`src/rtl/audio_decimator.sv`:
```
// rtl/audio_decimator.sv - block-average decimator feeding a small FIFO and a start/done handshake
// Samples are summed in groups of DECIMATE, averaged by arithmetic shift, and bits [17:6] of the average are queued.
module audio_decimator #(
  parameter int DECIMATE   = 2,
  parameter int FIFO_DEPTH = 4
) (
  input  logic                          clock,
  input  logic                          reset,
  input  logic                          ready,
  input  logic signed [17:0]            from_codec,
  input  logic                          done,
  output logic                          start,
  output logic signed [11:0]            sample_out,
  output logic [$clog2(FIFO_DEPTH):0]   fifo_count,
  output logic                          overflow
);

  localparam int LOG2D = $clog2(DECIMATE);
  localparam int ACC_W = 18 + LOG2D;
  localparam int PH_W  = (LOG2D > 0) ? LOG2D : 1;
  localparam int PTR_W = $clog2(FIFO_DEPTH);
  localparam int CNT_W = PTR_W + 1;
  localparam logic [PH_W-1:0]  PH_LAST  = PH_W'(DECIMATE - 1);
  localparam logic [CNT_W-1:0] CNT_FULL = CNT_W'(FIFO_DEPTH);

  typedef enum logic [1:0] {IDLE, ISSUE, GUARD, WAIT_DONE} state_t;

  logic signed [ACC_W-1:0] acc_q, acc_d, sum;
  logic [PH_W-1:0]         phase_q, phase_d;
  logic                    wr_pend_q, wr_pend_d;
  logic signed [11:0]      wr_data_q, wr_data_d;
  logic signed [11:0]      mem_q [FIFO_DEPTH];
  logic signed [11:0]      mem_d [FIFO_DEPTH];
  logic [PTR_W-1:0]        wptr_q, wptr_d, rptr_q, rptr_d;
  logic [CNT_W-1:0]        count_q, count_d;
  logic                    overflow_q, overflow_d;
  state_t                  state_q, state_d;
  logic                    start_q, start_d;
  logic signed [11:0]      sample_q, sample_d;
  logic                    rd_en, wr_en, full;

  always_comb begin
    acc_d     = acc_q;
    phase_d   = phase_q;
    wr_pend_d = 1'b0;
    wr_data_d = wr_data_q;
    sum       = acc_q + ACC_W'(from_codec);
    if (ready) begin
      if (phase_q == PH_LAST) begin
        // Average and the [17:6] field selection fold into one arithmetic shift.
        acc_d     = '0;
        phase_d   = '0;
        wr_pend_d = 1'b1;
        wr_data_d = 12'(sum >>> (LOG2D + 6));
      end else begin
        acc_d   = sum;
        phase_d = phase_q + 1'b1;
      end
    end
  end

  always_comb begin
    full       = (count_q == CNT_FULL);
    rd_en      = (state_q == IDLE) && (count_q != '0);
    wr_en      = wr_pend_q && (!full || rd_en);
    overflow_d = overflow_q | (wr_pend_q && full && !rd_en);
    wptr_d     = wr_en ? wptr_q + 1'b1 : wptr_q;
    rptr_d     = rd_en ? rptr_q + 1'b1 : rptr_q;
    mem_d      = mem_q;
    if (wr_en) mem_d[wptr_q] = wr_data_q;
    case ({wr_en, rd_en})
      2'b10:   count_d = count_q + 1'b1;
      2'b01:   count_d = count_q - 1'b1;
      default: count_d = count_q;
    endcase
  end

  always_comb begin
    state_d  = state_q;
    start_d  = 1'b0;
    sample_d = sample_q;
    case (state_q)
      IDLE: begin
        if (rd_en) begin
          sample_d = mem_q[rptr_q];
          start_d  = 1'b1;
          state_d  = ISSUE;
        end
      end
      ISSUE:     state_d = GUARD;
      // Downstream is still lowering done here, so it is not looked at.
      GUARD:     state_d = WAIT_DONE;
      WAIT_DONE: if (done) state_d = IDLE;
      default:   state_d = IDLE;
    endcase
  end

  always_ff @(posedge clock or posedge reset) begin
    if (reset) begin
      acc_q      <= '0;
      phase_q    <= '0;
      wr_pend_q  <= 1'b0;
      wr_data_q  <= '0;
      for (int i = 0; i < FIFO_DEPTH; i++) mem_q[i] <= '0;
      wptr_q     <= '0;
      rptr_q     <= '0;
      count_q    <= '0;
      overflow_q <= 1'b0;
      state_q    <= IDLE;
      start_q    <= 1'b0;
      sample_q   <= '0;
    end else begin
      acc_q      <= acc_d;
      phase_q    <= phase_d;
      wr_pend_q  <= wr_pend_d;
      wr_data_q  <= wr_data_d;
      mem_q      <= mem_d;
      wptr_q     <= wptr_d;
      rptr_q     <= rptr_d;
      count_q    <= count_d;
      overflow_q <= overflow_d;
      state_q    <= state_d;
      start_q    <= start_d;
      sample_q   <= sample_d;
    end
  end

  assign start      = start_q;
  assign sample_out = sample_q;
  assign fifo_count = count_q;
  assign overflow   = overflow_q;

endmodule

```
`config.mk`:
```
export PLATFORM = ihp-sg13g2
export DESIGN_NAME = audio_decimator
export DESIGN_NICKNAME = d
export VERILOG_FILES = /design/src/rtl/audio_decimator.sv
export SDC_FILE = /design/constraint.sdc
export NUM_CORES = 1
export LEC_CHECK = 0
export BUFFER_PORTS_ARGS = -buffer_cell sg13g2_buf_2
export CELL_PAD_IN_SITES_DETAIL_PLACEMENT = 2
export CELL_PAD_IN_SITES_GLOBAL_PLACEMENT = 2
export CORE_UTILIZATION = 46
export CTS_CLUSTER_SIZE = 5
export DETAILED_ROUTE_END_ITERATION = 16
export HOLD_SLACK_MARGIN = 0.02
export PLACE_DENSITY = 0.84
export RECOVER_POWER = 100
export REMOVE_ABC_BUFFERS = 1
export SLEW_MARGIN = 20
export SYNTH_ARGS = -nofsm -noshare
export SYNTH_HDL_FRONTEND = slang
export SYNTH_SLANG_ARGS = --single-unit
export TNS_END_PERCENT = 10
```
`constraint.sdc`:
```
create_clock -name clock -period 4.25 [get_ports clock]
set_input_delay 0 -clock clock [delete_from_list [all_inputs] [get_ports clock]]
set_output_delay 0 -clock clock [all_outputs]
set_load 0.01 [all_outputs]
```
`ihp-sg13g2_excerpts/config.mk`:
```
# From ihp-sg13g2/config.mk (excerpt)
# A value set with ?= is a default, which the design's own settings replace.
export DONT_USE_CELLS += \
sg13g2_lgcp_1 \
sg13g2_sighold \
sg13g2_slgcp_1 \
sg13g2_dfrbp_2
export IO_PLACER_V ?= Metal2
export IO_PLACER_H ?= Metal3
export CORE_MARGIN ?= 17.5
export PLACE_DENSITY ?= 0.65
export MIN_ROUTING_LAYER    ?= Metal2
export MAX_ROUTING_LAYER    ?= Metal5
```
`ihp-sg13g2_excerpts/tech.lef`:
```
# From ihp-sg13g2/lef/sg13g2_tech.lef (excerpt)
LAYER Metal2
  TYPE ROUTING ;
  DIRECTION VERTICAL ;
  PITCH 0.48 ;
  WIDTH 0.20 ;
END Metal2
LAYER Metal3
  TYPE ROUTING ;
  DIRECTION HORIZONTAL ;
  PITCH 0.42 ;
  WIDTH 0.20 ;
END Metal3
LAYER Metal4
  TYPE ROUTING ;
  DIRECTION VERTICAL ;
  PITCH 0.48 ;
  WIDTH 0.20 ;
END Metal4
LAYER Metal5
  TYPE ROUTING ;
  DIRECTION HORIZONTAL ;
  PITCH 0.42 ;
  WIDTH 0.20 ;
END Metal5
# From ihp-sg13g2/lef/sg13g2_stdcell.lef (excerpt)
SITE CoreSite
  CLASS CORE ;
  SIZE 0.48 BY 3.78 ;
END CoreSite
```
`ihp-sg13g2_excerpts/setRC.tcl`:
```
# From ihp-sg13g2/setRC.tcl (excerpt)
# kohm/um and pF/um, for estimates until the routed wires are extracted.
set_layer_rc -layer Metal2 -resistance 2.53519E-03 -capacitance 1.69121E-04
set_layer_rc -layer Metal3 -resistance 1.54329E-03 -capacitance 1.82832E-04
set_layer_rc -layer Metal4 -resistance 6.31424E-04 -capacitance 1.66454E-04
set_layer_rc -layer Metal5 -resistance 6.84051E-04 -capacitance 8.57431E-05
set_wire_rc -signal -resistance 2.07259E-03 -capacitance 1.73072E-04
set_wire_rc -clock -resistance 2.48603E-03 -capacitance 1.44812E-04
```
`ihp-sg13g2_excerpts/cells.lib`:
```
/* An excerpt, not the whole library; the values are those that the flow read. Cells: for some kinds
   of gate, the type with the most total area after synthesis (run 1). It also covers part of the
   worst setup path after synthesis (run 1). Some of that path's arcs have their delay table, with
   only the index points near the path's slews and loads. Of an arc's conditions, only those that
   set its delay on the path are kept. Other cells, attributes and tables are omitted. */
/* ihp-sg13g2/lib/sg13g2_stdcell_typ_1p20V_25C.lib */
library (sg13g2_stdcell_typ_1p20V_25C) {
  delay_model : table_lookup;
  capacitive_load_unit (1,pf);
  leakage_power_unit : "1pW";
  time_unit : "1ns";
  voltage_unit : "1V";
  input_threshold_pct_fall : 50;
  input_threshold_pct_rise : 50;
  nom_temperature : 25;
  nom_voltage : 1.2;
  output_threshold_pct_fall : 50;
  output_threshold_pct_rise : 50;
  slew_lower_threshold_pct_fall : 20;
  slew_lower_threshold_pct_rise : 20;
  slew_upper_threshold_pct_fall : 80;
  slew_upper_threshold_pct_rise : 80;
  operating_conditions (sg13g2_stdcell_typ_1p20V_25C) {
    process : 1;
    temperature : 25;
    voltage : 1.2;
  }
  lu_table_template (TIMING_DELAY_7x7ds1) {
    variable_1 : input_net_transition;
    variable_2 : total_output_net_capacitance;
  }
  cell (sg13g2_a221oi_1) {
    area : 14.5152;
    pin (Y) {
      direction : "output";
      function : "!((A1*A2)+(B1*B2)+C1)";
      max_capacitance : 0.3;
      timing () {
        related_pin : "A1";
        timing_sense : negative_unate;
        timing_type : combinational;
        when : "(A2 * B1 * !B2 * !C1)";
        cell_rise (TIMING_DELAY_7x7ds1) {
          index_1 ("0.0186, 0.0966");
          index_2 ("0.001, 0.0234");
          values ( \
            "0.10679, 0.30735", \
            "0.135137, 0.3378" \
          );
        }
      }
    }
    pin (A1) {
      direction : "input";
      capacitance : 0.00296655;
      rise_capacitance : 0.00294125;
      fall_capacitance : 0.00299185;
    }
    pin (A2) {
      direction : "input";
      capacitance : 0.00300247;
      rise_capacitance : 0.00305076;
      fall_capacitance : 0.00295419;
    }
    pin (B1) {
      direction : "input";
      capacitance : 0.00292453;
      rise_capacitance : 0.00291621;
      fall_capacitance : 0.00293285;
    }
    pin (B2) {
      direction : "input";
      capacitance : 0.00302059;
      rise_capacitance : 0.00308525;
      fall_capacitance : 0.00295594;
    }
    pin (C1) {
      direction : "input";
      capacitance : 0.0028559;
      rise_capacitance : 0.00293337;
      fall_capacitance : 0.00277843;
    }
  }
  cell (sg13g2_dfrbpq_1) {
    area : 48.9888;
    cell_leakage_power : 510.516;
    pin (Q) {
      direction : "output";
      function : "IQ";
      max_capacitance : 0.3;
      timing () {
        related_pin : "CLK";
        timing_sense : non_unate;
        timing_type : rising_edge;
        cell_rise (TIMING_DELAY_7x7ds1) {
          index_1 ("0.0186, 0.0966");
          index_2 ("0.001, 0.0234");
          values ( \
            "0.156312, 0.221556", \
            "0.193883, 0.259702" \
          );
        }
      }
    }
    pin (CLK) {
      direction : "input";
      capacitance : 0.00276968;
      rise_capacitance : 0.00296935;
      fall_capacitance : 0.00253673;
    }
    pin (D) {
      direction : "input";
      capacitance : 0.00141962;
      rise_capacitance : 0.00140953;
      fall_capacitance : 0.00142972;
    }
    pin (RESET_B) {
      direction : "input";
      capacitance : 0.00508666;
      rise_capacitance : 0.00509659;
      fall_capacitance : 0.00507838;
    }
    ff (IQ,IQN) {
      clear : "RESET_B'";
      clocked_on : "CLK";
      next_state : "D";
    }
  }
  cell (sg13g2_mux2_1) {
    area : 18.144;
    cell_leakage_power : 246.339;
    pin (X) {
      direction : "output";
      function : "(!S*A0)+(S*A1)";
      max_capacitance : 0.3;
    }
    pin (A0) {
      direction : "input";
      capacitance : 0.00278055;
      rise_capacitance : 0.00282301;
      fall_capacitance : 0.00273808;
    }
    pin (A1) {
      direction : "input";
      capacitance : 0.00288461;
      rise_capacitance : 0.0029269;
      fall_capacitance : 0.00284232;
    }
    pin (S) {
      direction : "input";
      capacitance : 0.00505031;
      rise_capacitance : 0.00509659;
      fall_capacitance : 0.00500403;
    }
  }
  cell (sg13g2_nor4_2) {
    area : 21.7728;
    pin (Y) {
      direction : "output";
      function : "!(A+B+C+D)";
      max_capacitance : 0.6;
      timing () {
        related_pin : "D";
        timing_sense : negative_unate;
        timing_type : combinational;
        cell_rise (TIMING_DELAY_7x7ds1) {
          index_1 ("0.0186, 0.0966, 0.174");
          index_2 ("0.001, 0.0468");
          values ( \
            "0.0622659, 0.339914", \
            "0.0865372, 0.365531", \
            "0.10441, 0.392836" \
          );
        }
      }
    }
    pin (A) {
      direction : "input";
      capacitance : 0.00575888;
      rise_capacitance : 0.00569235;
      fall_capacitance : 0.0058254;
    }
    pin (B) {
      direction : "input";
      capacitance : 0.00571716;
      rise_capacitance : 0.00569981;
      fall_capacitance : 0.0057345;
    }
    pin (C) {
      direction : "input";
      capacitance : 0.00567206;
      rise_capacitance : 0.00570015;
      fall_capacitance : 0.00564397;
    }
    pin (D) {
      direction : "input";
      capacitance : 0.00553397;
      rise_capacitance : 0.00571868;
      fall_capacitance : 0.00534926;
    }
  }
  cell (sg13g2_o21ai_1) {
    area : 9.072;
    cell_leakage_power : 126.64;
    pin (Y) {
      direction : "output";
      function : "!((A1+A2)*B1)";
      max_capacitance : 0.3;
      timing () {
        related_pin : "A2";
        timing_sense : negative_unate;
        timing_type : combinational;
        cell_rise (TIMING_DELAY_7x7ds1) {
          index_1 ("0.0186, 0.0966, 0.174");
          index_2 ("0.001, 0.0234, 0.039");
          values ( \
            "0.0584838, 0.216364, 0.323736", \
            "0.0878974, 0.251992, 0.359716", \
            "0.108542, 0.286795, 0.394957" \
          );
        }
      }
    }
    pin (A1) {
      direction : "input";
      capacitance : 0.00337155;
      rise_capacitance : 0.00346418;
      fall_capacitance : 0.00327892;
    }
    pin (A2) {
      direction : "input";
      capacitance : 0.0033406;
      rise_capacitance : 0.00352754;
      fall_capacitance : 0.00315366;
    }
    pin (B1) {
      direction : "input";
      capacitance : 0.00320963;
      rise_capacitance : 0.00329962;
      fall_capacitance : 0.00311964;
    }
  }
  cell (sg13g2_or2_1) {
    area : 9.072;
    pin (X) {
      direction : "output";
      function : "(A+B)";
      max_capacitance : 0.3;
      timing () {
        related_pin : "A";
        timing_sense : positive_unate;
        timing_type : combinational;
        cell_fall (TIMING_DELAY_7x7ds1) {
          index_1 ("0.0966, 0.174");
          index_2 ("0.001, 0.0234, 0.039");
          values ( \
            "0.122088, 0.187558, 0.223618", \
            "0.142595, 0.209748, 0.246085" \
          );
        }
      }
    }
    pin (A) {
      direction : "input";
      capacitance : 0.00246875;
      rise_capacitance : 0.0024593;
      fall_capacitance : 0.00247819;
    }
    pin (B) {
      direction : "input";
      capacitance : 0.00229712;
      rise_capacitance : 0.00234896;
      fall_capacitance : 0.00224527;
    }
  }
}
```
# Word-level counts from Yosys, hierarchy flattened
# Index checks and enable logic that the tools add are counted.
# W data, S select, Z words.
dict set report word_totals {
  elab_cells 65
  output_inout_bits 17
  regBits 104
  inputBits 22
}
dict set report classes {
  n_reduce_logical 14
  n_bitwise 3
  mux 16
  n_eq_ne 8
  addsub 6
  magnitude_cmp 3
}
# cell n
set ops {}
lappend ops {{$bwmux W48} 1}
lappend ops {{$mux W12} 3}
lappend ops {{$bmux W12 S2} 1}
lappend ops {{$demux W12 S2} 1}
lappend ops {{$add A19 B18 Y19} 1}
lappend ops {{$mux W19} 1}
lappend ops {{$pmux W2 S4} 1}
lappend ops {{$eq A2 B2 Y1 const B} 3}
lappend ops {{$ge A3 B3 Y1 const B} 2}
lappend ops {{$not A2 Y3} 2}
lappend ops {{$pmux W3 S2} 1}
lappend ops {{$reduce_and A2 Y1} 3}
lappend ops {{$logic_and A1 B1 Y1} 5}
lappend ops {{$mux W1} 5}
lappend ops {{$add A2 B1 Y2 const B} 2}
lappend ops {{$eq A2 B1 Y1 const B} 2}
lappend ops {{$mux W2} 2}
lappend ops {{$ne A2 B2 Y1 const B} 2}
lappend ops {{$add A3 B1 Y3 const B} 1}
lappend ops {{$eq A3 B3 Y1 const B} 1}
lappend ops {{$lt A3 B1 Y1 const B} 1}
lappend ops {{$reduce_bool A3 Y1} 1}
lappend ops {{$sub A3 B1 Y3 const B} 1}
lappend ops {{$logic_not A1 Y1} 2}
lappend ops {{other kinds (5)} 5}

# Logic depth before layout (Yosys ltp)
# Gate-level depths: netlist (run 1).
dict set report logic_depth {
  depth_word 6
  ltp_mapped 12
  mapped_depth_nobuf 10
}

# Worst setup path after synthesis (run 1)
# No wires, ideal clock.
dict set report synth_timing {
  path_type {register to register}
  from {reg acc_q[0]}
  to {reg acc_q[18]}
  n_path_buf 1
  t_arrival_ps 1610
  stages_incl_launch_ff 12
  slack_ps 2512
  setup_time_ps 129
  required_time_ps 4121
  synth_period_minus_slack_ps 1738
  path_cell_list {dfrbpq_1 nand2_2 o21ai_1 a221oi_1 or2_1 a221oi_1 or3_1 buf_8 a21oi_1 nor4_2 mux2_1 o21ai_1}
}
dict set report synth_between {
  elab_chain_len 2
}
# item line_no
set synth_lines {}
lappend synth_lines {{start, declared} 28} ;# logic signed [ACC_W-1:0] acc_q, acc_d, sum;
lappend synth_lines {{start signal, assigned} 100} ;# acc_q <= '0;
lappend synth_lines {{start signal, assigned} 113} ;# acc_q <= acc_d;
lappend synth_lines {{$add A19 B18 Y19} 47} ;# sum = acc_q + ACC_W'(from_codec);
lappend synth_lines {{$mux W19} 49} ;# if (phase_q == PH_LAST) begin
# No other way between the ends.
# A chain may end at the register's enable or synchronous reset.

# Worst setup path after layout (run 1)
dict set report layout_timing {
  from {reg acc_q[1]}
  to {reg acc_q[18]}
}
# Same word-level chain as after synthesis.

# Cells and area after synthesis (run 1), for the excerpt's cell types
# cell_type n area_um2
set synth_cells_by_type {}
lappend synth_cells_by_type {dfrbpq_1 104 5094.8}
lappend synth_cells_by_type {mux2_1 63 1143.1}
lappend synth_cells_by_type {o21ai_1 49 444.5}
lappend synth_cells_by_type {a221oi_1 6 87.1}
lappend synth_cells_by_type {or2_1 5 45.4}
lappend synth_cells_by_type {nor4_2 1 21.8}
lappend synth_cells_by_type {{other types (28)} 265 2926.3}
lappend synth_cells_by_type {total 493 9762.9}

# Cell delays on the worst setup path before layout (run 1)
# No wires, ideal clock.
dict set report synth_path_start {
  path_type {register to register}
  launch_clk_at_ns 0.0000
}
# cell_type pins edges in_slew_ns output_load_pF cell_delay_ns
set synth_arcs {}
lappend synth_arcs {dfrbpq_1 CLK->Q rise->rise 0.0000 0.0109 0.1761}
lappend synth_arcs {nand2_2 A->Y rise->fall 0.0551 0.0082 0.0549}
lappend synth_arcs {o21ai_1 A2->Y fall->rise 0.0431 0.0173 0.1843}
lappend synth_arcs {a221oi_1 B1->Y rise->fall 0.2048 0.0119 0.1656}
lappend synth_arcs {or2_1 A->X fall->fall 0.1351 0.0030 0.1382}
lappend synth_arcs {a221oi_1 A1->Y fall->rise 0.0309 0.0111 0.2016}
lappend synth_arcs {or3_1 B->X rise->rise 0.2063 0.0087 0.1581}
lappend synth_arcs {buf_8 A->X rise->rise 0.0511 0.0171 0.0780}
lappend synth_arcs {a21oi_1 A1->Y rise->fall 0.0236 0.0054 0.0599}
lappend synth_arcs {nor4_2 D->Y fall->rise 0.0633 0.0102 0.1321}
lappend synth_arcs {mux2_1 S->X rise->fall 0.1497 0.0032 0.1929}
lappend synth_arcs {o21ai_1 A2->Y fall->rise 0.0362 0.0014 0.0680}
dict set report synth_path_end {
  t_arrival_ns 1.6097
  required_time_ns 4.1215
  slack_ns 2.5117
}

==> results of run 1 <==
-- cell families (layout without fill, tap and decap cells) --
family	after synthesis	after routing	share of synthesized area, %
AO/OA/AOI/OAI	92	92	9.46
XOR/XNOR	34	34	5.05
buffers and inverters	56	127	4.98
flip-flops	104	104	52.2
multiplexers	75	75	16.4
AND/OR/NAND/NOR	132	132	11.9
-- power by group --
group | switching (W) | internal, W
Sequential | 0.000255 | 0.00192
Clock | 0.000287 | 0.000569
Combinational | 0.000480 | 0.000562
Total | 0.00102 | 0.00306
-- sequential cells by signal (all words and copies together), names as in the netlist --
register	count
phase_q	1
state_q	2
fifo_count	3
wr_pend_q	1
overflow	1
wr_data_q	12
start	1
acc_q	19
rptr_q	2
mem_q	48
sample_out	12
wptr_q	2
-- synthesized netlist by cell type (3+ instances only) --
master / count
a22oi_1: 9
xor2_1: 9
buf_8: 6
inv_1: 23
xnor2_1: 25
mux2_1: 63
buf_1: 23
dfrbpq_1: 104
or3_1: 7
nand3_1: 7
mux4_1: 12
nor2b_1: 8
nor2_1: 20
nor3_1: 11
nand2b_1: 10
or2_1: 5
and2_1: 3
nand2_1: 45
a221oi_1: 6
o21ai_1: 49
a21o_1: 11
or2_2: 4
a21oi_1: 17
-- metrics by stage --
step,instance area (sq um),hold WS [ns],util [%]
2_1_floorplan,9400,0.0786,-
3_3_place_gp,10000,0.205,48.0
3_5_place_dp,10000,0.218,48.0
4_1_cts,10900,0.0309,52.3
5_1_grt,10800,0.0502,52.1
6_report,10800,0.0440,52.1
-- critical path, delay by kind of cell (launching register included) --
kind	cells	cell delay [ns]
DFF	1	0.20
muxes	1	0.22
and+or+nand+nor	5	0.91
AOI/OAI and AO/OA	4	0.68
-- layout by cell type, fill, tap and decap left out, types with 2 or more instances in the layout --
cell type and count:
xnor2_1 25, nand2_1 47, dfrbpq_1 104, o21ai_1 49
nand2b_1 10, buf_2 20, xor2_1 9, nand4_1 2
and4_1 2, mux4_1 12, or2_2 4, or3_1 7
nor3_1 11, a22oi_1 9, a221oi_1 6, a21oi_1 17
and2_1 3, buf_1 53, inv_1 31, buf_16 16
dlygate4sd3_1 6, nand3_1 7, nor4_1 3, a21o_1 11
or2_1 5, nor2b_1 8, mux2_1 63, nor2_1 20
-- layer usage --
layer / part of all wire (%) / wire length, um / vias to the layer above
Metal5: 0.027 / 5 / -
Metal4: 0.79 / 145 / 3
Metal3: 40 / 7260 / 24
Metal2: 59 / 10900 / 1815
Metal1: - / - / 1952
-- worst max path at each step --
stage                             to  slack, ns  cells past startpoint
2_1_floorplan   acc_q[0]$_DFFE_PP0P_       2.25                      1
3_5_place_dp   acc_q[18]$_DFFE_PP0P_       2.20                     10
6_report       acc_q[18]$_DFFE_PP0P_       2.10                     10
3_3_place_gp   acc_q[18]$_DFFE_PP0P_       2.32                     10
4_1_cts        acc_q[18]$_DFFE_PP0P_       2.19                     10
5_1_grt        acc_q[18]$_DFFE_PP0P_       1.97                     10
-- final cells by class --
type,count,share of cell area [%]
clock buffers,17,6.91
clock inverters,8,0.402
inverters,23,1.15
multi-input cells,333,38.4
flip-flops and latches,104,47.0
repair buffers,79,6.13
==> metrics.txt, run 1 <==
Pre-Repair DR Iteration Count 4; violated checks max-fanout violations; fin. max-slew vios 0; Max-slew headroom 85.2%; via count 3794; area share of the largest cell type after synthesis 52.2%; largest area contributor in the netlist dfrbpq_1; clock latency on the worst-skew pair 0.30 ns; RSZ-0062 raised after global routing false; share of layout cells above drive strength 1 7.62%; RR Startpoint acc_q[1]$_DFFE_PP0P_; Worst Hold End acc_q[5]$_DFFE_PP0P_; Yosys cell types 34; Total Wirelength 18300 um; CTS tree built; placed cell count 533; Synth Area per Inst 19.8 sq um; most frequently used flop master after synthesis dfrbpq_1; CP Class flop to flop; Tapcells 0; Die Y 181 um; fmax 0.465 GHz; total global-route track usage 7.76%; routing usage on Metal2 21.6%; final setup margin 2.10 ns; max incr delay on CP 0.33 ns; initial core utilization 46.9%; GP Congestion 0.469; Syn Std Cell Area 9760 sq um; Critical Path RT 4.42 ns; GR Util Metal4 0%; first-pass GRT wire length 29400 um; drt via density 6.73; Max-Cap Viols 0; Design Power 0.00408 W; Fin. Hold Viols 0; total gr overflow 0; CTS sink count 104; Multi-input gate area 4160 sq um; GRT Metal3 Usage 10.8%; pins over their fanout limit 1; die width 181 um; arrival time worst endpoint 2.32 ns; core box area 20800 sq um; maximum clock path buffer count 2; cell breakdown of the critical path nor2_1 > o21ai_1 > a221oi_1 > or2_1 > a221oi_1 > nor4_1 > nor4_1 > nor4_1 > mux2_1 > o21ai_1; Worst-Margin Slew 0.372 ns; Worst Setup End Kind flop; synth top area cells dfrbpq_1 52%, mux2_1 12%, mux4_1 4.7%; Initial DRC Count 140; # rows 38; hold path startpoint from_codec[5]; CTS resizes 0; Reg area 5090 sq um; Hold Path Class primary input to flop; PwrDens 376 nW/um^2; die area 32600 sq um; Setup WS pre-CTS 2.20 ns; CP dominant cell by count nor4_1; Clock Skew 0.0102 ns; WL/cell 32.4 um; Ports 39; FF+latch count, synth 104; Worst-path clk slew 0.03 ns; Final HPWL DP 13600 um; ANT nets after route 0; Post-Layout Cell Count 564; Mapped Cells 493; worst hold path stage count 4; number of global-route vias before repair 4246; n_diodes 0; initial antenna violation count 0; CTS HTree Levels 4; total number of yosys warnings 1; CP max stage cell a221oi_1; crit path launch acc_q[1]$_DFFE_PP0P_; setup repair bufs after CTS 0; period utilisation layout 50.6%; CTS buffer count 17; Final min period 2.15 ns; crit-path max FO 5; worst vdd rail ir drop 0.00379 V; Reg2Reg Capture Point acc_q[18]$_DFFE_PP0P_; LEAKAGE 677 nW; status finished with violations; DRC Markers 0; startpoint types flop; sequential element share of the synthesized area 52.2%; largest net degree at the start of global routing 17; gr busiest metal Metal2; Filler cells 1262; final setup violating endpoints 0; Fin Setup TNS 0 ns; CTS Hold Bufs 6; Reg2Reg Depth 10; R2R Setup Slk 2.10 ns; input/output buffers 38; CTS Root Cell buf_8; Final #Nets 580; synth-to-layout area growth 11.0%
Note: power is estimated with default switching activity, not from simulation.
==> run 2: changes to the inputs <==
Settings changed: ABC_AREA from default to 1, CORE_UTILIZATION 46 to 36, PLACE_DENSITY 0.84 to 0.75.
Clock period 4.25 ns to 1.85 ns, I/O delays scaled along.
==> run 2 against run 1 <==
The run still ends with max-fanout violations unresolved. Count of clock-buffer cells in the layout did not move. Global-route usage fell by 1.4 points. Register-to-register slack got worse by 2.0 ns. Critical path type unchanged. Largest cell class unchanged. Highest routed layer is now Metal4.
==> metrics.txt, run 2 <==
routed wire length on Metal3 7930 um; sequential element share of the synthesized area 55.2%; CTS buffer count 17; Ports 39; synth top area cells dfrbpq_1 55%, o21ai_1 11%, nand2_1 8.9%; synth-to-layout area growth 17.0%; total number of yosys warnings 1; status finished with violations; arrival time worst endpoint 1.99 ns; share of layout cells above drive strength 1 10.4%; Critical Path RT 2.04 ns; hold path startpoint ready; largest net degree at the start of global routing 17; startpoint types flop; CTS sink count 104; Hold Worst Slack 0.0240 ns; CTS tree built; Initial DRC Count 172; Syn Std Cell Area 9230 sq um; Die Y 195 um; most common cell after layout, fill and taps aside nand2_1; Worst-path clk slew 0.03 ns; post-route cell area 10800 sq um; Max-slew headroom 89.5%; Worst-Margin Slew 0.263 ns; PwrDens 870 nW/um^2; most frequent cell after synthesis nand2_1; Final #Nets 717; drt via density 5.89; # rows 41; Hold Path Class primary input to flop; CTS HTree Levels 4; maximum clock path buffer count 2; core box area 24700 sq um; number of global-route vias before repair 4521; Total Wirelength 17800 um; LEAKAGE 911 nW; DR WL Metal4 207 um; violated checks max-fanout violations; final core utilization 43.7%; die area 38100 sq um; placed cell areas 9820 sq um; initial core utilization 37.4%; via count 4131; largest area contributor in the netlist dfrbpq_1; max incr delay on CP 0.19 ns; Fin. Hold Viols 0; CP dominant cell by count nand2_2; CTS Root Cell buf_8; worst vdd rail ir drop 0.00801 V; worst path bufs/invs 0; commonest non-fill, non-tap cells in the layout 110 x nand2_1, 109 x o21ai_1, 102 x dfrbpq_1, 82 x buf_1, 70 x inv_1; Final HPWL DP 13800 um; GP Congestion 0.474; Final min period 1.79 ns; most frequently used flop master after synthesis dfrbpq_1; total gr overflow 0; ANT nets after route 0; die width 195 um; fin. max-slew vios 0; initial antenna violation count 0; CP Class flop to flop; cell breakdown of the critical path nand2_2 > o21ai_1 > nand2_2 > nand2_2 > nand2_2 > nand2_2 > nand2_2 > nand2_2 > nand2_2 > nand2_2 > nand2_2 > a21oi_2 > nand2_2 > nand3_1 > nand3_1 > nand2_2 > nand2_2 > nand2_2 > nand2_2 > nand3_1 > nand3_1 > nand2_1; Clock Skew 0.0330 ns; total global-route track usage 6.37%; final setup violating endpoints 0; Mapped Cells 587; CP delay by family, top simple AND/OR/NAND/NOR gates; RR Startpoint acc_q[0]$_DFFE_PP0P_; Worst Setup End Kind flop; Max-Cap Viols 0; Tapcells 0; Synth Area per Inst 15.7 sq um; first-pass GRT wire length 28500 um; pins over their fanout limit 1; max reg flops 48; Pre-Repair DR Iteration Count 4; Biggest register mem_q; input/output buffers 38; crit path launch acc_q[0]$_DFFE_PP0P_; Yosys cell types 23; DRT Metal2 WL 9710 um; most common library cells after synthesis 113 x nand2_1, 109 x o21ai_1, 104 x dfrbpq_1; WL/cell 25.4 um; Regs by FF count mem_q: 48 flops, acc_q: 19 flops; crit-path max FO 3; DRC Markers 0; period utilisation layout 96.9%; area share of the largest cell type after synthesis 55.2%; FF+latch count, synth 104; RSZ-0062 raised after global routing true; CP max stage cell dfrbpq_2; n_diodes 0; clock latency on the worst-skew pair 0.32 ns; fmax 0.558 GHz
run 2: cell count changes in the layout (fill, tap and decap cells not counted), moves of 9 or more:
cell and change:
nand2b_1 +9, o21ai_1 +60, nand3_1 +9, nand2_1 +63, nor2_1 +23, buf_1 +29, xnor2_1 -14, inv_1 +39
a21o_1 -9, nor3_1 -10, mux2_1 -51, nand2_2 +29, mux4_1 -12, a21oi_1 +9
run 2: what timing repair did:
item / in CTS / in global routing
endpoints found under the setup margin: 0 / 14
setup buffers: 0 / 10
hold endpoints to repair: 4 / 3
gates resized for setup: 0 / 6
hold buffers: 2 / 6
run 2: routing by layer:
metal / GRT usage, % / share of wire (%) / vias up
Metal5: 0 / 0 / -
Metal4: 0.104 / 1.2 / 0
Metal3: 10.3 / 44 / 38
Metal2: 15.7 / 54 / 1896
Metal1: - / - / 2197
run 2: path summary, 6_finish.rpt:
path,endpoint,depth (start not counted),slack (ns)
worst max-delay path,acc_q[16]$_DFFE_PP0P_,22,0.06
worst min-delay path,acc_q[3]$_DFFE_PP0P_,4,0.02
worst max register to register,acc_q[16]$_DFFE_PP0P_,22,0.06
worst min register to register,overflow$_DFF_PP0_,1,0.29
max in group asynchronous,mem_q[43]$_DFFE_PP0P_,5,1.03
min in group asynchronous,acc_q[15]$_DFFE_PP0P_,2,0.05
run 2: cells by family (layout without fill, tap and decap cells):
family | after synthesis | in the layout | synth area share, %
AO/OA/AOI/OAI | 140 | 140 | 13.9
XOR/XNOR | 21 | 21 | 3.30
buffers and inverters | 85 | 199 | 5.49
flip-flops | 104 | 104 | 55.2
multiplexers | 12 | 12 | 2.36
AND/OR/NAND/NOR | 225 | 225 | 19.7
run 2: final cells by class:
type,instances,area (sq um)
fill,1643,13900
sequential,104,5100
multi-input combinational,398,3640
timing repair buffer,111,916
clock buffer,17,749
inverter,63,345
clock inverter,8,43.5
run 2: where the power goes:
group	internal (W)	switching (W)	total, W
registers	0.00449	0.000360	0.00485
logic	0.00101	0.00155	0.00256
clock network	0.00131	0.000659	0.00197
total	0.00681	0.00257	0.00939
run 2: stage by stage:
stage | worst slack, ns | setup TNS [ns] | power [W] | std cells
floorplan | -0.146 | -15.22 | 0.00656 | 565
global placement | 0.162 | 0 | 0.00728 | 658
detailed placement | 0.0144 | 0 | 0.00745 | 658
CTS | 0.0156 | 0 | 0.00946 | 685
global route | -0.100 | -0.635 | 0.00999 | 701
finish | 0.0582 | 0 | 0.00939 | 701
run 2: worst register-to-register path, stage delays in order, from the launching register on:
cell      delay [ns]
dfrbpq_2        0.19
nand2_2         0.06
o21ai_1         0.17
nand2_2         0.10
nand2_2         0.05
nand2_2         0.06
nand2_2         0.05
nand2_2         0.07
nand2_2         0.05
nand2_2         0.05
nand2_2         0.04
nand2_2         0.06
a21oi_2         0.10
nand2_2         0.05
nand3_1         0.05
nand3_1         0.10
nand2_2         0.06
nand2_2         0.05
nand2_2         0.04
nand2_2         0.06
nand3_1         0.07
nand3_1         0.10
nand2_1         0.05
==> run 3: changes to the inputs <==
Settings changed: HOLD_SLACK_MARGIN 0.02 to 0.12.
==> run 3 against run 2 <==
The flow still finishes with violations (max-fanout violations). Setup slack better by 0.020 ns. Non-clock buffer count increased by 12. Core utilization increased by 0.75 points. Via count is 1.2% higher. Sequential share of layout area decreased by 0.80 points. Global-route usage rose by 0.076 points. Final cell count up 1.7%. Worst hold slack better by 0.11 ns. Clock power hardly changed. Count of clock-buffer cells in the layout did not move.
==> metrics.txt, run 3 (same netlist as run 2, synthesis figures left out) <==
share of layout cells above drive strength 1 10.1%; final core utilization 44.4%; crit path launch acc_q[0]$_DFFE_PP0P_; Initial DRC Count 164; number of global-route vias before repair 4621; drt via density 5.86; Hold Path Class primary input to flop; RSZ-0062 raised after global routing true; n_diodes 0; via count 4179; max reg flops 48; # rows 41; DRT Metal2 WL 9840 um; total gr overflow 0; Total Wirelength 18000 um; input/output buffers 38; Fin. Hold Viols 0; LEAKAGE 902 nW; CTS HTree Levels 4; hold path startpoint from_codec[13]; startpoint types flop; die area 38100 sq um; arrival time worst endpoint 1.97 ns; maximum clock path buffer count 2; GP Congestion 0.474; DRC Markers 0; total global-route track usage 6.45%; synth-to-layout area growth 19.0%; crit-path max FO 3; Max-slew headroom 89.5%; Regs by FF count mem_q: 48 flops, acc_q: 19 flops; Pre-Repair DR Iteration Count 4; ANT nets after route 0; core box area 24700 sq um; Design Power 0.00947 W; Ports 39; CTS Root Cell buf_8; period utilisation layout 95.8%; Max-Cap Viols 0; DR WL Metal4 309 um; WL/cell 25.3 um; violated checks max-fanout violations; CTS tree built; clock latency on the worst-skew pair 0.32 ns; fin. max-slew vios 0; CTS sink count 104; initial antenna violation count 0; routed wire length on Metal3 7870 um; Worst-Margin Slew 0.264 ns; worst vdd rail ir drop 0.00804 V; RR Startpoint acc_q[0]$_DFFE_PP0P_; initial core utilization 37.4%; Fin Setup TNS 0 ns; final setup violating endpoints 0; pins over their fanout limit 1; first-pass GRT wire length 29000 um; status finished with violations; CTS buffer count 17; Final #Nets 729; largest net degree at the start of global routing 17; Clock Skew 0.0330 ns; final setup margin 0.0778 ns; Worst-path clk slew 0.03 ns; Worst Setup End Kind flop; Critical Path RT 2.04 ns; PwrDens 863 nW/um^2; die width 195 um; Final HPWL DP 13800 um; most common cell after layout, fill and taps aside nand2_1; commonest non-fill, non-tap cells in the layout 110 x nand2_1, 109 x o21ai_1, 102 x dfrbpq_1, 83 x buf_1, 71 x inv_1; Biggest register mem_q; fmax 0.564 GHz; Final min period 1.77 ns; Setup WS pre-CTS 0.0144 ns; CP Class flop to flop; Die Y 195 um; Tapcells 0
-- run 3: layer usage --
metal	track usage [%]	part of all wire [%]	up-vias
Metal5	0	0	-
Metal4	0.104	1.7	0
Metal3	10.4	44	52
Metal2	15.9	55	1907
Metal1	-	-	2220
-- run 3: repair_timing --
action | CTS | global route
setup buffers | 0 | 11
hold buffers | 18 | 1
endpoints found under the hold margin | 23 | 1
resized for setup | 0 | 6
setup endpoints to repair | 0 | 14
-- run 3: worst paths after layout --
path | endpoint | slack [ns] | cells past startpoint
worst min register to register | overflow$_DFF_PP0_ | 0.29 | 1
worst min-delay path | wr_data_q[6]$_DFFE_PP0P_ | 0.13 | 5
worst max-delay path | acc_q[16]$_DFFE_PP0P_ | 0.08 | 22
min in group asynchronous | acc_q[15]$_DFFE_PP0P_ | 0.42 | 3
max in group asynchronous | mem_q[43]$_DFFE_PP0P_ | 0.65 | 6
worst max register to register | acc_q[16]$_DFFE_PP0P_ | 0.08 | 22
-- run 3: power breakdown --
group | switching (W) | internal [W]
Sequential | 0.000361 | 0.00449
Combinational | 0.00157 | 0.00108
Clock | 0.000659 | 0.00131
Total | 0.00259 | 0.00688
-- run 3: critical path: stages (launching register included) --
cell	delay, ns
dfrbpq_2	0.20
nand2_2	0.06
o21ai_1	0.15
nand2_2	0.09
nand2_2	0.05
nand2_2	0.06
nand2_2	0.05
nand2_2	0.06
nand2_2	0.05
nand2_2	0.06
nand2_2	0.04
nand2_2	0.06
a21oi_2	0.10
nand2_2	0.05
nand3_1	0.05
nand3_1	0.10
nand2_2	0.06
nand2_2	0.05
nand2_2	0.04
nand2_2	0.06
nand3_1	0.07
nand3_1	0.09
nand2_1	0.05
-- run 3: cell type report --
cell class | count | area (sq um)
fill | 1636 | 13700
sequential | 104 | 5100
multi-input combinational | 398 | 3640
timing repair buffer | 123 | 1100
clock buffer | 17 | 749
inverter | 63 | 343
clock inverter | 8 | 43.5
-- run 3: through the flow --
stage	hold WS (ns)	cell area (sq um)	std cells
global route	0.122	11000	713
detailed placement	0.220	9820	658
CTS	0.139	10900	701
finish	0.134	11000	713
floorplan	0.0786	9060	565
global placement	0.208	9820	658
